===== src/rtl/n64_poll_sequencer.sv =====
// n64_poll_sequencer
//   Schedules periodic polls of one N64 controller port. Each poll triggers
//   n64_cmd_gen, tracks the command phase through the generator's output
//   enable, then decodes the 32-bit reply from the pulled-up data pin.
//   Each reply bit is sampled 2 us after its falling edge:
//   1 us low = '1', 3 us low = '0'.
//
//   Ports
//     clk          system clock
//     rst_n        asynchronous active-low reset
//     enable       1 = polling active
//     cmd_busy     n64_cmd_gen enable_o (1 while the command is driven)
//     cmd_trigger  trigger to n64_cmd_gen
//     din          data pin input (idle high)
//     data_out     last good reply, bit 0 = last received bit
//     data_valid   1-cycle pulse coincident with a data_out update
//     timeout_err  1-cycle pulse when a poll is aborted on timeout
//     busy         1 while the sequencer is not idle
//
//   state   | meaning
//   --------+-----------------------------------------------------------
//   IDLE    | count us ticks toward the next poll
//   TRIG    | hold cmd_trigger for one full 1 MHz period
//   TX      | command on the pin; wait for cmd_busy to rise, then fall
//   RX_WAIT | wait for the falling edge that starts the next reply bit
//   RX_BIT  | count to the 2 us sample point, then shift in the bit
//   DONE    | publish the reply
//   ERR     | report an aborted poll
module n64_poll_sequencer #(
   parameter int SAMPLE_DIV     = 12,
   parameter int POLL_PERIOD_US = 512,
   parameter int RESP_BITS      = 32,
   parameter int TIMEOUT_US     = 64,
   parameter int CMD_TMO_US     = 16
) (
   input  logic        clk,
   input  logic        rst_n,
   input  logic        enable,
   input  logic        cmd_busy,
   output logic        cmd_trigger,
   input  logic        din,
   output logic [31:0] data_out,
   output logic        data_valid,
   output logic        timeout_err,
   output logic        busy
);

   localparam int TMO_MAX = (TIMEOUT_US > CMD_TMO_US) ? TIMEOUT_US : CMD_TMO_US;
   localparam int US_W    = $clog2(SAMPLE_DIV) + 1;
   localparam int POLL_W  = $clog2(POLL_PERIOD_US) + 1;
   localparam int TMO_W   = $clog2(TMO_MAX) + 1;
   localparam int BIT_W   = $clog2(RESP_BITS) + 1;
   localparam int SMP_W   = $clog2(2 * SAMPLE_DIV) + 1;

   localparam logic [US_W-1:0]   US_LAST   = US_W'(SAMPLE_DIV - 1);
   localparam logic [POLL_W-1:0] POLL_LAST = POLL_W'(POLL_PERIOD_US - 1);
   localparam logic [TMO_W-1:0]  RX_LAST   = TMO_W'(TIMEOUT_US - 1);
   localparam logic [TMO_W-1:0]  CMD_LAST  = TMO_W'(CMD_TMO_US - 1);
   localparam logic [BIT_W-1:0]  BIT_LAST  = BIT_W'(RESP_BITS - 1);
   localparam logic [SMP_W-1:0]  SMP_LOAD  = SMP_W'(2 * SAMPLE_DIV - 1);

   typedef enum logic [2:0] {
      S_IDLE, S_TRIG, S_TX, S_RX_WAIT, S_RX_BIT, S_DONE, S_ERR
   } state_t;

   state_t            state, state_nxt;
   logic              din_s1, din_s2, din_prev;
   logic              busy_s1, busy_s2;
   logic              din_fall, us_tick;
   logic [US_W-1:0]   us_cnt;
   logic [POLL_W-1:0] poll_cnt, poll_nxt;
   logic [TMO_W-1:0]  tmo, tmo_nxt;
   logic [SMP_W-1:0]  smp, smp_nxt;
   logic [BIT_W-1:0]  bit_cnt, bit_nxt;
   logic [31:0]       sr, sr_nxt, data_nxt;
   logic              seen, seen_nxt;

   always_ff @(posedge clk or negedge rst_n) begin
      if (!rst_n) begin
         din_s1   <= 1'b1;
         din_s2   <= 1'b1;
         din_prev <= 1'b1;
         busy_s1  <= 1'b0;
         busy_s2  <= 1'b0;
         us_cnt   <= '0;
      end else begin
         din_s1   <= din;
         din_s2   <= din_s1;
         din_prev <= din_s2;
         busy_s1  <= cmd_busy;
         busy_s2  <= busy_s1;
         us_cnt   <= (us_cnt == US_LAST) ? '0 : us_cnt + US_W'(1);
      end
   end

   assign din_fall = din_prev & ~din_s2;
   assign us_tick  = (us_cnt == US_LAST);

   always_comb begin
      state_nxt = state;
      poll_nxt  = '0;
      tmo_nxt   = tmo;
      smp_nxt   = smp;
      bit_nxt   = bit_cnt;
      sr_nxt    = sr;
      seen_nxt  = seen;
      data_nxt  = data_out;
      case (state)
         S_IDLE: begin
            poll_nxt = poll_cnt;
            if (us_tick) begin
               if (poll_cnt == POLL_LAST) begin
                  poll_nxt  = '0;
                  state_nxt = S_TRIG;
               end else begin
                  poll_nxt = poll_cnt + POLL_W'(1);
               end
            end
            if (!enable) poll_nxt = '0;
         end
         S_TRIG: begin
            if (us_tick) begin
               state_nxt = S_TX;
               tmo_nxt   = '0;
               seen_nxt  = 1'b0;
            end
         end
         S_TX: begin
            if (busy_s2) seen_nxt = 1'b1;
            if (seen && !busy_s2) begin
               state_nxt = S_RX_WAIT;
               tmo_nxt   = '0;
               bit_nxt   = '0;
               sr_nxt    = '0;
            end else if (!seen && !busy_s2 && us_tick) begin
               if (tmo == CMD_LAST) state_nxt = S_ERR;
               else                 tmo_nxt   = tmo + TMO_W'(1);
            end
         end
         S_RX_WAIT: begin
            if (din_fall) begin
               state_nxt = S_RX_BIT;
               smp_nxt   = SMP_LOAD;
            end else if (us_tick) begin
               if (tmo == RX_LAST) state_nxt = S_ERR;
               else                tmo_nxt   = tmo + TMO_W'(1);
            end
         end
         S_RX_BIT: begin
            if (smp == '0) begin
               sr_nxt  = {sr[30:0], din_s2};
               bit_nxt = bit_cnt + BIT_W'(1);
               if (bit_cnt == BIT_LAST) begin
                  state_nxt = S_DONE;
               end else begin
                  state_nxt = S_RX_WAIT;
                  tmo_nxt   = '0;
               end
            end else begin
               smp_nxt = smp - SMP_W'(1);
            end
         end
         S_DONE: begin
            data_nxt  = sr;
            state_nxt = S_IDLE;
         end
         S_ERR: state_nxt = S_IDLE;
         default: state_nxt = S_IDLE;
      endcase
      // Dropping enable abandons the poll silently, whatever it was doing.
      if (!enable) begin
         state_nxt = S_IDLE;
         data_nxt  = data_out;
      end
   end

   always_ff @(posedge clk or negedge rst_n) begin
      if (!rst_n) begin
         state       <= S_IDLE;
         poll_cnt    <= '0;
         tmo         <= '0;
         smp         <= '0;
         bit_cnt     <= '0;
         sr          <= '0;
         seen        <= 1'b0;
         data_out    <= '0;
         data_valid  <= 1'b0;
         timeout_err <= 1'b0;
      end else begin
         state       <= state_nxt;
         poll_cnt    <= poll_nxt;
         tmo         <= tmo_nxt;
         smp         <= smp_nxt;
         bit_cnt     <= bit_nxt;
         sr          <= sr_nxt;
         seen        <= seen_nxt;
         data_out    <= data_nxt;
         // Pulses are registered so data_valid lines up with the new data_out.
         data_valid  <= (state == S_DONE) && enable;
         timeout_err <= (state == S_ERR) && enable;
      end
   end

   assign cmd_trigger = (state == S_TRIG);
   assign busy        = (state != S_IDLE);

endmodule


===== config.mk =====
export PLATFORM = ihp-sg13g2
export DESIGN_NAME = n64_poll_sequencer
export DESIGN_NICKNAME = d
export VERILOG_FILES = /design/src/rtl/n64_poll_sequencer.sv
export SDC_FILE = /design/constraint.sdc
export NUM_CORES = 1
export LEC_CHECK = 0
export BUFFER_PORTS_ARGS = -buffer_cell sg13g2_buf_4
export CORE_MARGIN = 20
export CORE_UTILIZATION = 35
export DETAILED_ROUTE_END_ITERATION = 8
export GPL_TIMING_DRIVEN = 1
export SYNTH_ARGS = -nofsm -noshare
export SYNTH_HDL_FRONTEND = slang
export SYNTH_SLANG_ARGS = --single-unit

===== constraint.sdc =====
create_clock -name clk -period 1.6 [get_ports clk]
set_input_delay 0.08 -clock clk [delete_from_list [all_inputs] [get_ports clk]]
set_output_delay 0.08 -clock clk [all_outputs]
set_load 0.05 [all_outputs]

### Word level (Yosys, flattened, before mapping)

Cells that the tools add are included.

* input port bits: 5
* word-level logic and storage cells: 114
* output and inout port bits: 36
* bits in registers: 109

* bitwise operators: 2
* equal/unequal tests: 31
* muxes and demuxes: 40
* add/sub/neg operators: 5
* reduce and logical (&&, ||, !) cells: 20

Operator list (number)
* two-way mux 32 bit: 2
* case mux 32 bit (2 select lines): 1
* two-way mux 7 bit: 9
* two-way mux 10 bit: 4
* two-way mux 3 bit: 12
* case mux 7 bit (4 select lines): 1
* two-way mux 6 bit: 4
* case mux 6 bit (2 select lines): 2
* inequality test 2 bit, second input constant: 9
* inequality test 4 bit, second input constant: 4
* inequality test 3 bit, second input constant: 5
* case mux 3 bit (5 select lines): 1
* adder 10 x 1 -> 10 bit, second input constant: 1
* equality test 10 x 9 -> 1 bit, second input constant: 1
* equality test 3 bit, second input constant: 3
* AND reduction 3 bit: 3
* AND reduction 9 bit: 1
* AND reduction 8 bit: 1
* adder 7 x 1 -> 7 bit, second input constant: 1
* equality test 7 x 4 -> 1 bit, second input constant: 1
* equality test 7 x 6 -> 1 bit, second input constant: 1
* adder 6 x 1 -> 6 bit, second input constant: 1
* equality test 3 x 2 -> 1 bit, second input constant: 2
* equality test 6 x 5 -> 1 bit, second input constant: 1
* 19 further kinds: 27

### Depth between registers and ports, before layout

Gate-level depths: netlist of the first run.

* depth after elaboration: 7
* depth in mapped cells: 9
* depth with buffers taken out: 6

### Least setup slack after synthesis of the first run

Ideal clock, no wire load.

* path kind: reg-to-reg
* start: register smp[0]
* end: register tmo[5]
* clock period less this slack: 1.437 ns
* path buffers: 3
* data arrival time: 1.310 ns
* data required time: 1.473 ns
* cell stages (with the launch flop): 10
* setup time: 0.127 ns
* setup slack: 0.163 ns
* cell sequence: dfrbpq_1 or4_1 buf_4 nor4_2 a221oi_1 nand3b_1 buf_4 or2_1 buf_4 o21ai_1

* longest elaborated chain between the ends: 3

Ends and longest elaborated chain
* start, declared: line 73 `logic [SMP_W-1:0] smp, smp_nxt;`
* start signal, assigned: line 193 `smp <= smp_nxt;`
* logical NOT 6 bit: line 150 `if (smp == '0) begin`
* inequality test 2 bit (no line)
* AND reduction 9 bit (no line)
* end signal, assigned: line 192 `tmo <= tmo_nxt;`
* end, declared: line 72 `logic [TMO_W-1:0] tmo, tmo_nxt;`

Every way passes these cells.
A chain may end at the register's enable or synchronous reset.

### Worst setup path after layout of the first run

* start: register smp[0]
* end: register sr[21]

* longest elaborated chain between the ends: 3

Ends and longest elaborated chain
* logical NOT 6 bit: line 150
* inequality test 2 bit (no line)
* AND reduction 3 bit (no line)
* end signal, assigned: line 195 `sr <= sr_nxt;`
* end, declared: line 75 `logic [31:0] sr, sr_nxt, data_nxt;`

Every way passes these cells.

==> results of run 1 <==
flip-flops by register name, indices dropped and copies added (netlist names), 3 cells and up:
register,cells
state,3
sr,32
tmo,7
poll_cnt,10
smp,6
us_cnt,5
data_out,32
bit_cnt,6
critical path, stage by stage (launching register included):
cell and delay, ns:
sg13g2_dfrbpq_1 0.23, sg13g2_or4_1 0.31, sg13g2_nor2_2 0.13, sg13g2_a22oi_1 0.09, sg13g2_or2_1 0.21, sg13g2_buf_4 0.13, sg13g2_buf_1 0.12, sg13g2_o21ai_1 0.10
metal layers:
layer	vias up	wire, um	global-route usage (%)
Metal1	1832	-	-
Metal3	43	5770	7.64
Metal2	1496	7210	11.4
Metal5	-	0	0
Metal4	0	190	0
what timing repair did:
action	CTS	global route
endpoints found under the setup margin	0	9
setup buffers	0	1
hold endpoints to repair	8	1
gates resized for setup	0	2
hold buffers	3	1
worst max-delay path by stage:
stage	start	cells after the start	slack, ns	endpoint
floorplan	smp[0]	9	0.16	tmo[5]
global placement	smp[0]	8	0.19	sr[22]
detailed placement	smp[0]	7	0.09	sr[22]
CTS	smp[0]	7	0.08	sr[26]
global route	smp[0]	6	0.06	tmo[6]
finish	smp[0]	7	0.17	sr[21]
layout by cell type, fill, tap and decap left out, drive strengths merged, types with 4 or more instances in the layout:
cell and instances:
nor3 9, nand3 13, buf 109, dlygate4sd3 4
nor2b 9, nand4 6, nor2 24, xor2 6
and2 4, inv 14, mux2 33, nand2 82
nand3b 5, dfrbpq 109, a21oi 13, nor4 4
xnor2 5, o21ai 70, or2 6, nand2b 9
power breakdown:
part / total (W) / switching, W / internal (W)
sequential: 0.00400 / 0.000105 / 0.00389
combinational: 0.000729 / 0.000469 / 0.000259
clock: 0.00225 / 0.000747 / 0.00150
kinds of logic (layout without fill, tap and decap cells):
family | count (synthesis) | in the layout | share of synthesized area (%)
XOR/XNOR | 11 | 11 | 1.82
buffers and inverters | 35 | 127 | 3.50
multiplexers | 33 | 33 | 6.85
AND/OR/NAND/NOR | 178 | 178 | 17.4
flip-flops | 109 | 109 | 60.9
AO/OA/AOI/OAI | 90 | 90 | 9.60
per-stage QoR:
stage                     util (%)  worst slack [ns]  power (W)  std cells  hold slack [ns]
after detailed placement      38.8            0.0851    0.00475        523            0.174
final                         42.3             0.165    0.00697        548            0.192
after global placement        38.8             0.189    0.00472        523            0.174
after CTS                     42.1            0.0819    0.00702        546         0.000869
after floorplan                  -             0.163    0.00453        456            0.112
after global routing          42.3            0.0611    0.00721        548            0.169
cell type report:
| cell class | instances | area [um2] |
|---|---|---|
| inverter | 11 | 61.7 |
| multi-input combinational | 312 | 3130 |
| sequential | 109 | 5340 |
| fill | 1418 | 14100 |
| clock inverter | 3 | 16.3 |
| timing repair buffer | 96 | 1050 |
| clock buffer | 17 | 749 |
==> out/summary.md, run 1 <==
## Outcome
* status: finished with violations
* failing checks: max-fanout violations

## Critical path
* origin of the critical flop-to-flop path: smp[0]
* end of the worst register-to-register path: sr[21]
* CP startpoint kind: register
* r2r setup slk: 0.17 ns
* arrival time of the worst setup path: 1.60 ns
* WP data required: 1.77 ns
* crit path max fanout: 8
* startpoint-to-endpoint class of the critical path: register to register
* Worst Reg2Reg Path Length in Cells: 7
* type of element capturing the critical path: register

## Cells and area
* number of nets at the end of the flow: 552
* final standard cell area without fillers: 0.0103 mm2
* signed area change from the synthesized netlist to the final layout: 18.0%
* Antenna Diode Count: 0
* fraction of final layout cells with drive strength greater than 1: 13.5%

## Floorplan
* total die area: 0.0393 mm2
* cell row count: 41
* Initial Utilization: 35.8%
* core box area: 0.0245 mm2
* Die Height: 198 um
* Taps Inserted: 0
* x dimension of the die: 198 um
* number of placed I/O pins: 41

## Placed design
* port buffer count: 40
* placement-stage cell area: 0.00950 mm2
* Placer Congestion: 0.477
* half-perimeter wire length of the detailed placement result: 9.92 mm

## Yosys
* yosys synthesis warning count: 1
* share of the synthesized area in the top cell type: 60.9%
* flip-flop and latch count after synthesis: 109
* combined area of all synthesized cells: 0.00877 mm2
* most numerous cell in the Yosys netlist: sg13g2_dfrbpq_1
* average footprint of a synthesized cell: 19.2 um2
* library cell occupying the most area in the post-synthesis netlist: sg13g2_dfrbpq_1
* synthesized instance count: 456
* top flip-flop cell by instance count after synthesis: sg13g2_dfrbpq_1
* number of distinct standard cells referenced by the synthesized netlist: 35
* largest cells by area after synthesis: sg13g2_dfrbpq_1 61%, sg13g2_o21ai_1 7.2%, sg13g2_nand2_1 6.7%, sg13g2_mux2_1 6.6%, sg13g2_nor2_1 2.0%
* portion of the post-synthesis area used by sequential elements: 60.9%
* Syn Nets: 461
* most common library cells after synthesis: 109 x sg13g2_dfrbpq_1, 81 x sg13g2_nand2_1, 70 x sg13g2_o21ai_1

## Clock network
* latest clock arrival within the worst-skew pair: 0.31 ns
* cell at the root of the clock tree: sg13g2_buf_8
* Max Root-Sink Buffers: 2
* post-CTS clock slew at the launch and capture registers of the worst setup and hold paths: 0.03 ns
* number of sinks on the clock net: 109
* level count of the clock H-tree: 4
* CTS tree: built
* number of buffers inserted during clock tree synthesis: 17

## Min path
* Worst Hold End: din_s2
* Hold Startpoint: din_s1
* min-delay worst type: register to register
* Worst Hold Depth: 0

## Power
* power per standard cell area: 674 mW/mm2
* Leak: 955 nW
* VDD IR-drop max: 6.60 mV

## STA
* Rel. slew slack: 88.6%
* count of final setup violators: 0
* setup repair after global routing missed its margin: false
* Peak Freq: 697 MHz
* final-report hold violation count: 0
* max-fanout violation count: 1
* min Tclk post-route: 1.43 ns
* fraction of the cycle the final worst path needs: 89.7%
* count of final max-slew check failures: 0
* Tightest Pin Transition: 0.287 ns
* clock skew: 0.0233 ns
* setup TNS after final layout: 0 ns

## Drt
* residual antenna-violating net count after detailed routing: 0
* total wire length: 13.2 mm
* number of design rule violations left after detail routing: 0
* detailed-route via count: 3371
* vias per cell: 6.15
* routed wire length per instance: 24.0 um
* number of DRC markers after the initial detailed-route iteration: 150
* router iterations before antenna repair: 4

## Global route
* first-pass GRT wire length: 21.4 mm
* All-Layer GR Usage: 4.66%
* grt ovf: 0
* maximum number of pins on one net before global-route repair: 17
* via count of the first global-routing pass: 3469
* antenna violations before repair: 0

## Run
* Max Cap Viol: 0

No activity file was read; power rests on OpenSTA's default activity.
==> run 2, diff against run 1 <==
BUFFER_PORTS_ARGS = -buffer_cell sg13g2_buf_2   (was -buffer_cell sg13g2_buf_4)
==> run 2 against run 1 <==
The run still ends with max-fanout violations unresolved. Combinational power shrank 2%. Cell area shrank 2.5%. Routed wire length is essentially flat. Worst setup slack lost 0.055 ns. Register-to-register slack lost 0.06 ns. Largest cell class unchanged.
==> out/summary.md, run 2 (synthesis results as in run 1) <==
## Clock network
* cell at the root of the clock tree: sg13g2_buf_8, unchanged
* number of sinks on the clock net: 109, unchanged
* level count of the clock H-tree: 4, unchanged
* latest clock arrival within the worst-skew pair: 0.30 ns, was 0.31 ns
* CTS tree: built, unchanged
* setup fix buffers added after clock tree synthesis: 0, unchanged
* number of buffers inserted during clock tree synthesis: 17, unchanged
* Max Root-Sink Buffers: 2, unchanged
* post-CTS clock slew at the launch and capture registers of the worst setup and hold paths: 0.03 ns, about the same

## Critical path
* arrival time of the worst setup path: 1.65 ns, was 1.60 ns
* type of element capturing the critical path: register, unchanged
* end of the worst register-to-register path: tmo[2], was sr[21]
* r2r setup slk: 0.11 ns, was 0.17 ns
* CP startpoint kind: register, unchanged
* crit path max fanout: 7, was 8
* WP data required: 1.76 ns, was 1.77 ns
* startpoint-to-endpoint class of the critical path: register to register, unchanged
* Worst Reg2Reg Path Length in Cells: 7, unchanged
* origin of the critical flop-to-flop path: bit_cnt[0], was smp[0]

## Cells and area
* biggest regs: data_out x32, sr x32, poll_cnt x10, unchanged
* commonest cells after routing, fill and taps aside: 109 x sg13g2_dfrbpq_1, 81 x sg13g2_nand2_1, 70 x sg13g2_o21ai_1, unchanged
* fraction of final layout cells with drive strength greater than 1: 12.2%, was 13.5%
* number of nets at the end of the flow: 552, unchanged
* Antenna Diode Count: 0, unchanged
* Fillers: 1482, was 1418
* leading cell type in the layout, fill and taps excluded: sg13g2_dfrbpq_1, unchanged
* signed area change from the synthesized netlist to the final layout: 15.1%, was 18.0%
* Core Util, Final: 41.2%, was 42.3%

## Global route
* grt ovf: 0, unchanged
* via count of the first global-routing pass: 3487, was 3469
* first-pass GRT wire length: 21.2 mm, was 21.4 mm
* All-Layer GR Usage: 4.61%, was 4.66%
* antenna violations before repair: 0, unchanged
* maximum number of pins on one net before global-route repair: 17, unchanged

## Floorplan
* cell row count: 41, unchanged
* x dimension of the die: 198 um, unchanged
* Taps Inserted: 0, unchanged
* Initial Utilization: 35.8%, unchanged
* Die Height: 198 um, unchanged
* number of placed I/O pins: 41, unchanged
* total die area: 0.0393 mm2, unchanged
* core box area: 0.0245 mm2, unchanged

## Power
* VDD IR-drop max: 10.2 mV, was 6.60 mV
* Leak: 955 nW, about the same
* power per standard cell area: 689 mW/mm2, was 674 mW/mm2

## STA
* worst setup margin: 0.110 ns, was 0.165 ns
* clock skew: 0.0105 ns, was 0.0233 ns
* setup TNS after final layout: 0 ns, unchanged
* Rel. slew slack: 87.7%, was 88.6%
* max-fanout violation count: 1, unchanged
* setup repair after global routing missed its margin: false, unchanged
* worst hold slack: 0.149 ns, was 0.192 ns
* Peak Freq: 671 MHz, was 697 MHz
* fraction of the cycle the final worst path needs: 93.1%, was 89.7%
* count of final max-slew check failures: 0, unchanged
* count of final setup violators: 0, unchanged
* min Tclk post-route: 1.49 ns, was 1.43 ns
* final-report hold violation count: 0, unchanged
* Tightest Pin Transition: 0.309 ns, was 0.287 ns

## Drt
* routed wire length per instance: 24.0 um, about the same
* number of design rule violations left after detail routing: 0, unchanged
* residual antenna-violating net count after detailed routing: 0, unchanged
* detailed-route via count: 3403, was 3371
* number of DRC markers after the initial detailed-route iteration: 105, was 150
* total wire length: 13.2 mm, about the same
* vias per cell: 6.21, was 6.15
* router iterations before antenna repair: 4, unchanged

## Placed design
* port buffer count: 40, unchanged
* post-place setup slack: 0.113 ns, was 0.0851 ns
* Placer Congestion: 0.475, was 0.477
* half-perimeter wire length of the detailed placement result: 9.97 mm, was 9.92 mm

## Min path
* min-delay worst type: input pin to asynchronous set/reset pin, was register to register

## Outcome
* failing checks: max-fanout violations, unchanged
* status: finished with violations, unchanged

## Run
* Max Cap Viol: 0, unchanged

==> run 2: where the power goes <==
group | internal (W) | switching [W]
Sequential | 0.00389 | 0.000107
Clock | 0.00150 | 0.000739
Combinational | 0.000239 | 0.000473
Total | 0.00563 | 0.00132
==> run 2: worst max-delay path: stages (launching register included) <==
cell             delay, ns
sg13g2_dfrbpq_1       0.23
sg13g2_and3_1         0.20
sg13g2_nand4_1        0.28
sg13g2_a221oi_1       0.20
sg13g2_nand3b_1       0.11
sg13g2_buf_1          0.17
sg13g2_o21ai_1        0.11
sg13g2_o21ai_1        0.05
==> run 2: per-stage QoR <==
step / instances / instance area (um2) / total power, W
floorplan: 456 / 8770 / 0.00453
global placement: 525 / 9280 / 0.00470
detailed placement: 525 / 9280 / 0.00473
CTS: 548 / 10100 / 0.00700
global route: 548 / 10100 / 0.00718
finish: 548 / 10100 / 0.00695
==> run 2: timing repair <==
action	CTS	global route
hold buffers	3	0
endpoints found under the setup margin	0	12
endpoints found under the hold margin	4	0
resized for setup	0	1
==> run 2: final cells by class <==
type	count	area (um2)	share of cell area [%]
timing repair buffer	96	798	7.91
multi-input combinational	312	3130	31.0
sequential	109	5340	52.9
inverter	11	61.7	0.611
clock buffer	17	749	7.42
clock inverter	3	16.3	0.162
==> run 2: worst max-delay path by stage <==
stage | from | endpoint | slack, ns
6_report | bit_cnt[0] | tmo[2] | 0.11
5_1_grt | smp[1] | tmo[2] | 0.01
4_1_cts | smp[0] | sr[8] | 0.10
3_5_place_dp | smp[0] | sr[8] | 0.11
3_3_place_gp | smp[0] | sr[25] | 0.17
2_1_floorplan | smp[0] | tmo[5] | 0.16
==> run 2: routing by layer <==
layer / vias up / track usage [%] / routed length [um]
Metal5: - / 0 / 2
Metal1: 1832 / - / -
Metal2: 1504 / 11.3 / 7110
Metal4: 2 / 0.0114 / 236
Metal3: 65 / 7.55 / 5810
